## src/rtl/bp_table_port_scheduler.sv

```systemverilog
// Single-port scheduler for the branch-predictor pattern-history table: init sweep,
// lookup/update arbitration, and read-modify-write of buffered commit updates.
module bp_table_port_scheduler #(
    parameter int IDX_BITS   = 10,
    parameter int CTR_BITS   = 2,
    parameter int INIT_VALUE = 1,
    parameter int FIFO_DEPTH = 4
) (
    input  logic                            clk,
    input  logic                            rst_n,
    input  logic                            flush_req,
    output logic                            busy,
    input  logic                            lk_valid,
    input  logic [IDX_BITS-1:0]             lk_idx,
    output logic                            lk_ready,
    output logic                            lk_rsp_valid,
    output logic [CTR_BITS-1:0]             lk_rsp_ctr,
    input  logic                            up_valid,
    input  logic [IDX_BITS-1:0]             up_idx,
    input  logic                            up_taken,
    output logic                            up_ready,
    output logic [$clog2(FIFO_DEPTH):0]     fifo_count,
    output logic                            tbl_en,
    output logic                            tbl_we,
    output logic [IDX_BITS-1:0]             tbl_addr,
    output logic [CTR_BITS-1:0]             tbl_wdata,
    input  logic [CTR_BITS-1:0]             tbl_rdata
);

    localparam int                   PTR_BITS   = $clog2(FIFO_DEPTH);
    localparam int                   CNT_BITS   = PTR_BITS + 1;
    localparam logic [CNT_BITS-1:0]  FULL_COUNT = CNT_BITS'(FIFO_DEPTH);
    localparam logic [IDX_BITS-1:0]  LAST_IDX   = '1;
    localparam logic [CTR_BITS-1:0]  CTR_MAX    = '1;
    localparam logic [CTR_BITS-1:0]  CTR_INIT   = CTR_BITS'(INIT_VALUE);

    typedef enum logic [1:0] {ST_INIT, ST_RUN, ST_RMW_WR} state_t;

    state_t               state;
    logic [IDX_BITS-1:0]  p;
    logic [IDX_BITS-1:0]  q_idx   [FIFO_DEPTH];
    logic                 q_taken [FIFO_DEPTH];
    logic [PTR_BITS-1:0]  rd_ptr;
    logic [PTR_BITS-1:0]  wr_ptr;
    logic [IDX_BITS-1:0]  rmw_idx;
    logic                 rmw_taken;

    logic                 full;
    logic                 empty;
    logic                 run;
    logic                 update_win;
    logic                 push;
    logic                 pop;
    logic [CTR_BITS-1:0]  next_ctr;

    assign full       = (fifo_count == FULL_COUNT);
    assign empty      = (fifo_count == '0);
    assign run        = (state == ST_RUN) && !flush_req;
    // A full FIFO pre-empts lookups so commit updates cannot be starved forever.
    assign update_win = run && (full || (!lk_valid && !empty));
    assign lk_ready   = run && !update_win;
    assign up_ready   = !full && !flush_req;
    assign push       = up_valid && up_ready;
    assign pop        = update_win;
    assign busy       = (state == ST_INIT);
    assign lk_rsp_ctr = tbl_rdata;

    always_comb begin
        if (rmw_taken) next_ctr = (tbl_rdata == CTR_MAX) ? CTR_MAX : tbl_rdata + CTR_BITS'(1);
        else           next_ctr = (tbl_rdata == '0)      ? '0      : tbl_rdata - CTR_BITS'(1);
    end

    always_comb begin
        // NOTE: defaults first so every path assigns every output and no latch is inferred.
        tbl_en    = 1'b0;
        tbl_we    = 1'b0;
        tbl_addr  = '0;
        tbl_wdata = '0;
        if (!flush_req) begin
            unique case (state)
                ST_INIT: begin
                    tbl_en    = 1'b1;
                    tbl_we    = 1'b1;
                    tbl_addr  = p;
                    tbl_wdata = CTR_INIT;
                end
                ST_RUN: begin
                    if (update_win) begin
                        tbl_en   = 1'b1;
                        tbl_addr = q_idx[rd_ptr];
                    end else if (lk_valid) begin
                        tbl_en   = 1'b1;
                        tbl_addr = lk_idx;
                    end
                end
                ST_RMW_WR: begin
                    tbl_en    = 1'b1;
                    tbl_we    = 1'b1;
                    tbl_addr  = rmw_idx;
                    tbl_wdata = next_ctr;
                end
                default: ;
            endcase
        end
    end

    // NOTE: non-blocking assignments so every register samples pre-edge values of the others.
    always_ff @(posedge clk) begin
        if (!rst_n) begin
            state        <= ST_INIT;
            p            <= '0;
            rd_ptr       <= '0;
            wr_ptr       <= '0;
            fifo_count   <= '0;
            lk_rsp_valid <= 1'b0;
            rmw_idx      <= '0;
            rmw_taken    <= 1'b0;
            // NOTE: the queue storage is only a few flops, so it is cleared too; the SRAM
            // itself is cleared by the init sweep rather than by reset.
            for (int i = 0; i < FIFO_DEPTH; i++) begin
                q_idx[i]   <= '0;
                q_taken[i] <= 1'b0;
            end
        end else if (flush_req) begin
            state        <= ST_INIT;
            p            <= '0;
            rd_ptr       <= '0;
            wr_ptr       <= '0;
            fifo_count   <= '0;
            lk_rsp_valid <= 1'b0;
        end else begin
            lk_rsp_valid <= lk_valid && lk_ready;
            if (push) begin
                q_idx[wr_ptr]   <= up_idx;
                q_taken[wr_ptr] <= up_taken;
                wr_ptr          <= wr_ptr + PTR_BITS'(1);
            end
            if (pop) begin
                rmw_idx   <= q_idx[rd_ptr];
                rmw_taken <= q_taken[rd_ptr];
                rd_ptr    <= rd_ptr + PTR_BITS'(1);
            end
            unique case ({push, pop})
                2'b10:   fifo_count <= fifo_count + CNT_BITS'(1);
                2'b01:   fifo_count <= fifo_count - CNT_BITS'(1);
                default: fifo_count <= fifo_count;
            endcase
            unique case (state)
                ST_INIT: begin
                    p <= p + IDX_BITS'(1);
                    if (p == LAST_IDX) state <= ST_RUN;
                end
                ST_RUN:    if (pop) state <= ST_RMW_WR;
                ST_RMW_WR: state <= ST_RUN;
                default:   state <= ST_INIT;
            endcase
        end
    end

endmodule

```

## config.mk

```make
export PLATFORM = asap7
export DESIGN_NAME = bp_table_port_scheduler
export DESIGN_NICKNAME = d
export VERILOG_FILES = /design/src/rtl/bp_table_port_scheduler.sv
export SDC_FILE = /design/constraint.sdc
export NUM_CORES = 1
export LEC_CHECK = 0
export ABC_AREA = 1
export BUFFER_PORTS_ARGS = -buffer_cell BUFx2_ASAP7_75t_R
export CAP_MARGIN = 20
export CELL_PAD_IN_SITES_DETAIL_PLACEMENT = 0
export CELL_PAD_IN_SITES_GLOBAL_PLACEMENT = 2
export CORE_ASPECT_RATIO = 1.2
export CORE_UTILIZATION = 34
export CORNER = WC
export DETAILED_ROUTE_END_ITERATION = 12
export GPL_ROUTABILITY_DRIVEN = 1
export GPL_TIMING_DRIVEN = 0
export HOLD_SLACK_MARGIN = 10.0
export MAX_ROUTING_LAYER = M5
export PLACE_DENSITY_LB_ADDON = 0.05
export SYNTH_ARGS = -nofsm -noshare
export SYNTH_HDL_FRONTEND = slang
export SYNTH_SLANG_ARGS = --single-unit
```

## constraint.sdc

```tcl
# times in ps, capacitances in fF
create_clock -name clk -period 604 [get_ports clk]
set_input_delay 181.2 -clock clk [delete_from_list [all_inputs] [get_ports clk]]
set_output_delay 181.2 -clock clk [all_outputs]
set_load 1 [all_outputs]
```

==> flow_summary.yaml, run 1 <==
floorplanning:
  initial_core_util_pct: 34.9
  core-area_um2: 173
  die_y_um: 16.6
  ios: 51
  die_x_um: 14.2
  num_rows: 53
  die_area_um2: 235
routing:
  first_iter_violations: 55
  drt-vias-per-instance: 5.88
  drc_errors: 0
  wl_per_cell_um: 1.83
  final_antenna_net_count: 0
  via_count: 4133
  drtPass1Iterations: 3
  postRouteWirelength_um: 1290
clocking:
  cts_buffers: 9
  cts_tree: "built"
  cts_max_path_buffers: 2
  htree_levels: 3
  hold_buffers: 0
  clock-sinks: 77
  clk_latency_ps: 95
  clkTransAtPathRegs_ps: 38
  clock-root-buffer: "BUFx4"
finish:
  fill_cells: 927
  finalNetCount: 620
  register_area_um2: 22.5
  multiInputGateArea_um2: 31.0
  mostFrequentLayoutCells: "INVx1 (99), AO21x1 (90), DFFHQNx1 (77), BUFx2 (61), NOR2x1 (54)"
  syn_to_final_growth_pct: 17.1
  drive_gt1_share_pct: 25.3
  layout_commonest_cell: "INVx1"
  antennaDiodeCount: 0
setup_path:
  r2r-end: "q_idx[3][2]"
  r2r_setup_slack_ps: 134
  reg2reg_from: "fifo_count[0]"
  rr_worst_depth: 11
  cp.required_ps: 423
  worstPathCellList: "BUFx6f, NAND2x2, NOR2x1, OAI21x1, BUFx6f, AND2x4, BUFx12f, NAND3x1, AOI21x1, BUFx3"
  slowest_stage: "DFFHQNx1"
  crit_top_cell: "BUFx6f"
  cpPeakStageDelay_ps: 85
  crit_type: "reg -> out"
  path_max_fanout: 5
  cp-end-kind: "primary output"
  critPathLaunchType: "flip-flop"
  critPathArrivalTime_ps: 455
timing:
  drv_slew: 0
  setup_viol: 11
  tightest_slew_ps: 134
  hold_viol: 0
  hold_ws_ps: 97.4
  finalCriticalPeriod_ps: 637
  post-route-period-util_pct: 105
  skew_ps: 6.34
  rsz0062_at_grt: "yes"
  max_freq_ghz: 1.57
  layout_setup_ws_ps: -32.5
  relSlewSlack_pct: 58.1
grt:
  grt_pass1_wl_um: 2030
  track_usage_pct: 9.19
  grt_max_degree: 14
  gr-total-overflow: 0
  grt_pass1_vias: 4085
synthesis:
  syn_area_um2: 60.4
  async_flop_share_pct: 0
  yosys-top-cells-area: "DFFHQNx1 (37%), AO21x1 (13%), NOR2x1 (7.8%), INVx1 (7.3%), NAND2x1 (5.8%)"
  yosysUniqueCellTypes: 27
  avgSynthCellArea_um2: 0.115
  yosys_warnings: 1
  synth_top_area_share_pct: 37.2
  syn_nets: 552
  synth-seq-area-share_pct: 37.2
  ys_ff_latch: 77
  synth_area_leader_cell: "DFFHQNx1"
  netlist_instances: 524
  synth_ff_type: "DFFHQNx1"
hold_path:
  min_to: "p[3]"
  worstHoldStart: "p[3]"
  hold_class: "reg -> reg"
  min_path_cells: 2
outcome:
  violations: "setup timing"
  run_status: "finished with violations"
power_and_ir_drop:
  p_comb_share_pct: 8.9
  pwr-share-seq_pct: 51.5
  power.density_mw_per_mm2: 3320
  intPower_mw: 0.177
  p_sw_share_pct: 24.1
  p_sw_mw: 0.0567
  ir_worst_vdd_mv: 1.26
  p_leak_nw: 973
  clkPwrFrac_pct: 39.7
placed_design:
  portBuffers: 49
  hpwl_um: 949
  place_ws_ps: -53.8
  gp_congestion: 0.545
flow_run:
  maxCapViolCount: 0
## per-stage QoR
stage | power (mW) | setup TNS (ps) | instances | instance area, um^2 | utilization, %
2_1_floorplan | 0.141 | 0 | 524 | 60.7 | -
3_3_place_gp | 0.146 | -518 | 679 | 67.3 | 38.9
3_5_place_dp | 0.147 | -515 | 679 | 67.3 | 38.9
4_1_cts | 0.237 | -356 | 702 | 70.6 | 40.8
5_1_grt | 0.242 | -564 | 703 | 70.7 | 40.8
6_report | 0.235 | -305 | 703 | 70.7 | 40.8
## area by class of cell
class / count / share of cell area [%]
Clock inverter: 3 / 0.351
Sequential cell: 77 / 31.8
Multi-Input combinational cell: 314 / 43.9
Clock buffer: 13 / 2.66
Inverter: 103 / 6.45
Buffer: 29 / 4.17
Tap cell: 106 / 4.37
Timing Repair Buffer: 58 / 6.33
## routing by layer
layer / routed length (um) / global-route usage [%]
M2: 536 / 15.5
M3: 655 / 14.8
M4: 61 / 1.91
M5: 32 / 2.05
M6: 0 / -
M7: 0 / -
## synth_stat cells, types with 2 or more instances
| library cell | number |
|---|---|
| INVx1 | 101 |
| AO21x1 | 90 |
| DFFHQNx1 | 77 |
| NOR2x1 | 54 |
| NAND2x1 | 40 |
| AOI21x1 | 29 |
| AND2x2 | 24 |
| BUFx2 | 22 |
| OAI21x1 | 21 |
| AND3x1 | 13 |
| NAND3x1 | 10 |
| AO22x1 | 9 |
| OA21x2 | 8 |
| BUFx6f | 5 |
| BUFx3 | 3 |
| INVx2 | 2 |
| NAND2x2 | 2 |
| NOR2x2 | 2 |
| NOR3x1 | 2 |
| OA211x2 | 2 |
| OR2x2 | 2 |
## power groups by stage
stage               combinational (mW)  clock (mW)  sequential, mW
finish                          0.0208      0.0932           0.121
global route                    0.0221      0.0990           0.121
CTS                             0.0210      0.0947           0.121
detailed placement              0.0205           0           0.126
global placement                0.0205           0           0.126
floorplan                       0.0147           0           0.126
## critical path, delay by kind of cell, from the launching register on
| family | cells | cell delay, ps |
|---|---|---|
| buffers and inverters | 4 | 130 |
| AO/OA/AOI/OAI | 2 | 56 |
| AND/OR/NAND/NOR | 4 | 86 |
| flip-flops | 1 | 85 |
## sequential cells by signal, indices dropped and copies added, names as in the netlist, named ones only
register,count
fifo_count,3
p,10
q_idx,40
wr_ptr,2
rd_ptr,2
state,2
q_taken,4
rmw_idx,10
lk_rsp_valid,1
rmw_taken,1
## kinds of logic after synthesis
family,Yosys count,synth area share [%]
AO/OA/AOI/OAI,160,26.6
adder cells (fa/ha/maj),1,0.217
buffers and inverters,133,11.8
flip-flops,77,37.2
AND/OR/NAND/NOR,153,24.1
## worst max-delay path by stage
stage	startpoint	endpoint	slack, ps	cells after the start
4_1_cts	fifo_count[0]	tbl_addr[3]	-38	10
2_1_floorplan	flush_req	tbl_addr[0]	5	8
3_3_place_gp	flush_req	tbl_addr[2]	-52	9
6_report	fifo_count[0]	tbl_addr[3]	-33	10
3_5_place_dp	flush_req	tbl_addr[3]	-54	9
5_1_grt	fifo_count[1]	tbl_addr[3]	-56	9
## repair_timing
action | in CTS | in global routing
setup buffers | 7 | 1
cloned | 1 | 0
pin swaps | 9 | 0
setup endpoints to repair | 11 | 11
resized for setup | 24 | 0
No activity file was read; power rests on OpenSTA's default activity.
==> inputs of run 2 (changes only) <==
Settings changed: SKIP_CTS_REPAIR_TIMING from default to 1.
==> run 2 against run 1 <==
The flow still finishes with violations (setup timing). Sequential cell count unchanged. Clock-buffer cell count stayed put. Clock skew up 0.13 ps. Wire length about the same. Global-route usage is 0.093 points lower. Sequential power is essentially flat. Clock power hardly changed. Largest cell class unchanged. Highest routed layer unchanged.
==> flow_summary.yaml, run 2 (synthesis results as in run 1) <==
timing:
  rsz0062_at_grt: "yes"
  setup_viol: 11
  post-route-period-util_pct: 107
  max_freq_ghz: 1.55
  finalCriticalPeriod_ps: 645
  hold_viol: 0
  skew_ps: 6.48
  tightest_slew_ps: 134
  drv_slew: 0
  relSlewSlack_pct: 58.2
  finalSetupTns_ps: -420
  layout_setup_ws_ps: -40.8
floorplanning:
  core-area_um2: 173
  die_area_um2: 235
  ios: 51
  num_rows: 53
  die_y_um: 16.6
  die_x_um: 14.2
  initial_core_util_pct: 34.9
setup_path:
  slowest_stage: "DFFHQNx1"
  cpPeakStageDelay_ps: 86
  cp.required_ps: 423
  crit_top_cell: "BUFx6f"
  path_max_fanout: 5
  cp-end-kind: "primary output"
  critPathArrivalTime_ps: 464
  critPathLaunchType: "flip-flop"
  crit_type: "reg -> out"
  worstPathCellList: "BUFx6f, NAND2x2, NOR2x1, OAI21x1, BUFx6f, AND2x4, BUFx12f, NAND3x1, AOI21x1, BUFx3"
finish:
  final_cells: 708
  largest_registers: "q_idx: 40 flops, p: 10 flops, rmw_idx: 10 flops"
  syn_to_final_growth_pct: 17.7
  drive_gt1_share_pct: 26.1
  final_util_pct: 41.1
  finalNetCount: 625
  largest_reg_flops: 40
  antennaDiodeCount: 0
  mostFrequentLayoutCells: "INVx1 (98), AO21x1 (90), DFFHQNx1 (77), BUFx2 (67), NOR2x1 (54)"
  layout_commonest_cell: "INVx1"
  regMostFlops: "q_idx"
clocking:
  cts_max_path_buffers: 2
  clk_latency_ps: 95
  cts_buffers: 9
  clock-root-buffer: "BUFx4"
  htree_levels: 3
  clock-sinks: 77
  cts_tree: "built"
  clkTransAtPathRegs_ps: 39
placed_design:
  portBuffers: 49
  hpwl_um: 949
  place_ws_ps: -53.8
  gp_congestion: 0.545
  dp_cells: 679
power_and_ir_drop:
  power.density_mw_per_mm2: 3310
  p_leak_nw: 983
  ir_worst_vdd_mv: 1.26
  power_mw: 0.235
routing:
  postRouteWirelength_um: 1290
  drt-vias-per-instance: 5.89
  first_iter_violations: 61
  m3_length_um: 654
  m4_length_um: 68
  wl_per_cell_um: 1.82
  via_count: 4168
  final_antenna_net_count: 0
  drtPass1Iterations: 3
  m2Wirelength_um: 533
  drc_errors: 0
outcome:
  run_status: "finished with violations"
  violations: "setup timing"
grt:
  gr-total-overflow: 0
  track_usage_pct: 9.09
  grt_pass1_vias: 4046
  grt_pass1_wl_um: 2010
  grt_max_degree: 14
hold_path:
  hold_class: "reg -> reg"
flow_run:
  maxCapViolCount: 0
==> run 2: cell count changes in the layout (fill, tap and decap cells not counted) <==
cell,delta
BUFx2,+6
BUFx3,-1
INVx1,-1
INVx2,+1
==> run 2: path summary, 6_finish.rpt <==
check / endpoint / depth (start not counted) / start / slack (ps)
setup / recovery: tbl_addr[3] / 10 / fifo_count[0] / -41
hold / removal: p[3] / 2 / p[3] / 97
setup reg to reg: q_idx[3][9] / 10 / fifo_count[0] / 155
hold reg to reg: p[3] / 2 / p[3] / 97
==> run 2: layer usage <==
metal  vias up  track usage [%]  share of wire [%]
M7           -                -                  0
M6           0                -                  0
M5           0             2.05                2.5
M4          36             1.91                5.3
M3         115             14.5                 51
M2        2226             15.4                 41
M1        1791                -                  -
==> run 2: worst max-delay path, delay by kind of cell (launching register included) <==
family                 cells  cell delay, ps
AO/OA/AOI/OAI              2              56
AND/OR/NAND/NOR            4              93
buffers and inverters      4             131
flip-flops                 1              86
==> run 2: power by group <==
group	leakage, nW	switching, mW	internal, mW	total, mW
clock network	39.0	0.0443	0.0490	0.0934
logic	749	0.0116	0.00832	0.0207
registers	195	0.000899	0.120	0.121
total	983	0.0568	0.177	0.235
==> run 2: layout make-up <==
| type | count | area [um^2] |
|---|---|---|
| buffer | 29 | 2.86 |
| timing repair buffer | 63 | 4.91 |
| sequential | 77 | 22.5 |
| tap | 106 | 3.09 |
| multi-input combinational | 314 | 31.0 |
| fill | 929 | 102 |
| clock inverter | 3 | 0.248 |
| clock buffer | 13 | 1.88 |
| inverter | 103 | 4.58 |
==> run 2: stage by stage <==
| stage | hold WS [ps] | instance area, um^2 |
|---|---|---|
| 2_1_floorplan | 92.7 | 60.7 |
| 3_3_place_gp | 96.4 | 67.3 |
| 3_5_place_dp | 96.4 | 67.3 |
| 4_1_cts | 97.1 | 69.5 |
| 5_1_grt | 101 | 71.1 |
| 6_report | 97.4 | 71.1 |
==> inputs of run 3 (changes only) <==
Settings changed: BUFFER_PORTS_ARGS -buffer_cell BUFx2_ASAP7_75t_R to default, CORE_UTILIZATION 34 to 36, DONT_BUFFER_PORTS from default to 1.
==> run 3 against run 2 <==
The flow still finishes with violations (setup timing). Global-route usage is 0.35 points higher. Wire length up 0.93%. Clock-buffer cell count increased by 2. Final cell count down 6.9%.
==> flow_summary.yaml, run 3 (synthesis results as in run 1) <==
outcome:
  run_status: "finished with violations"
  violations: "setup timing"
clocking:
  clk_latency_ps: 93
  cts_tree: "built"
  cts_buffers: 9
  clock-sinks: 77
  clkTransAtPathRegs_ps: 35
  clock-root-buffer: "BUFx4"
  cts_max_path_buffers: 2
  htree_levels: 3
grt:
  grt_pass1_vias: 3850
  grt_max_degree: 12
  track_usage_pct: 9.44
  grt_pass1_wl_um: 2000
  gr-total-overflow: 0
setup_path:
  cp-end-kind: "primary output"
  rr_worst_depth: 8
  slowest_stage: "DFFHQNx1"
  reg2reg_from: "fifo_count[1]"
  critPathArrivalTime_ps: 431
  cp.required_ps: 423
  cpPeakStageDelay_ps: 108
  worstPathCellList: "NAND2x2, NOR2x1, OAI21x1, BUFx6f, AND2x4, BUFx12f, NAND3x1, AOI21x1"
  r2r_setup_slack_ps: 174
  r2r-end: "q_idx[3][6]"
  crit_type: "reg -> out"
  critPathLaunchType: "flip-flop"
  path_max_fanout: 5
finish:
  finalNetCount: 579
  regMostFlops: "q_idx"
  drive_gt1_share_pct: 19.8
  mostFrequentLayoutCells: "INVx1 (98), AO21x1 (89), DFFHQNx1 (77), NOR2x1 (54), NAND2x1 (39)"
  largest_reg_flops: 40
  antennaDiodeCount: 0
  largest_registers: "q_idx: 40 flops, p: 10 flops, rmw_idx: 10 flops"
  fill_cells: 917
  final_cells: 659
  final_area_um2: 67.0
  layout_commonest_cell: "INVx1"
  syn_to_final_growth_pct: 10.9
routing:
  first_iter_violations: 43
  drtPass1Iterations: 4
  drc_errors: 0
  drt-vias-per-instance: 6.03
  final_antenna_net_count: 0
  via_count: 3977
  wl_per_cell_um: 1.97
  postRouteWirelength_um: 1300
floorplanning:
  die_area_um2: 224
  die_y_um: 16.2
  core-area_um2: 165
  ios: 51
  num_rows: 52
  die_x_um: 13.8
  initial_core_util_pct: 36.5
placed_design:
  hpwl_um: 939
  portBuffers: 0
  gp_congestion: 0.553
  dpl_cell_area_um2: 63.7
  dp_cells: 628
hold_path:
  hold_class: "reg -> reg"
  worstHoldStart: "p[6]"
  min_to: "p[6]"
  min_path_cells: 1
timing:
  rsz0062_at_grt: "yes"
  max_freq_ghz: 1.63
  layout_setup_ws_ps: -8.13
  finalCriticalPeriod_ps: 612
  drv_slew: 0
  post-route-period-util_pct: 101
  skew_ps: 6.31
  relSlewSlack_pct: 61.4
  hold_viol: 0
  setup_viol: 11
  tightest_slew_ps: 123
power_and_ir_drop:
  p_leak_nw: 903
  ir_worst_vdd_mv: 0.771
  power.density_mw_per_mm2: 3190
flow_run:
  maxCapViolCount: 0
run 3: stage by stage:
stage | total power, mW | setup slack, ps | util, % | setup TNS [ps] | hold WS (ps)
floorplan | 0.141 | 5.06 | - | 0 | 92.7
global placement | 0.143 | -21.0 | 38.5 | -191 | 96.1
detailed placement | 0.143 | -20.7 | 38.5 | -182 | 97.9
CTS | 0.215 | -60.7 | 39.5 | -629 | 98.3
global route | 0.220 | -30.3 | 40.5 | -308 | 101
finish | 0.214 | -8.13 | 40.5 | -76.8 | 97.2
run 3: layout make-up:
class,instances,area [um^2],area share [%]
buffer,30,2.99,4.46
clock buffer,15,1.62,2.42
inverter,103,4.61,6.88
multi-input combinational,314,30.9,46.2
sequential,77,22.5,33.5
tap,104,3.03,4.53
timing repair buffer,16,1.36,2.02
run 3: power by group:
part           leakage [nW]  switching [mW]  total (mW)  internal [mW]
Clock                  26.6          0.0397      0.0756         0.0359
Sequential              195        0.000915       0.121          0.120
Combinational           681          0.0105      0.0172        0.00609
Total                   903          0.0510       0.214          0.162
run 3: critical path: cells and delay by family (launching register included):
kind / cells / cell delay [ps]
compound gates: 2 / 55
buf+inv: 2 / 60
flops: 1 / 108
simple gates: 4 / 110
run 3: worst max-delay path by stage:
stage,start,end,slack (ps),depth (start not counted)
floorplan,flush_req,tbl_addr[0],5,8
global placement,flush_req,tbl_addr[5],-21,8
detailed placement,flush_req,tbl_addr[1],-21,8
CTS,state[1],tbl_addr[1],-61,8
global route,fifo_count[1],tbl_addr[0],-30,8
finish,fifo_count[1],tbl_addr[1],-8,8
run 3: routing by layer:
metal	up-vias	wire, um	track usage [%]
M1	1699	-	-
M2	2126	537	15.7
M3	114	662	15.2
M4	38	58	1.62
M5	0	42	2.59
M6	0	0	-
M7	-	0	-
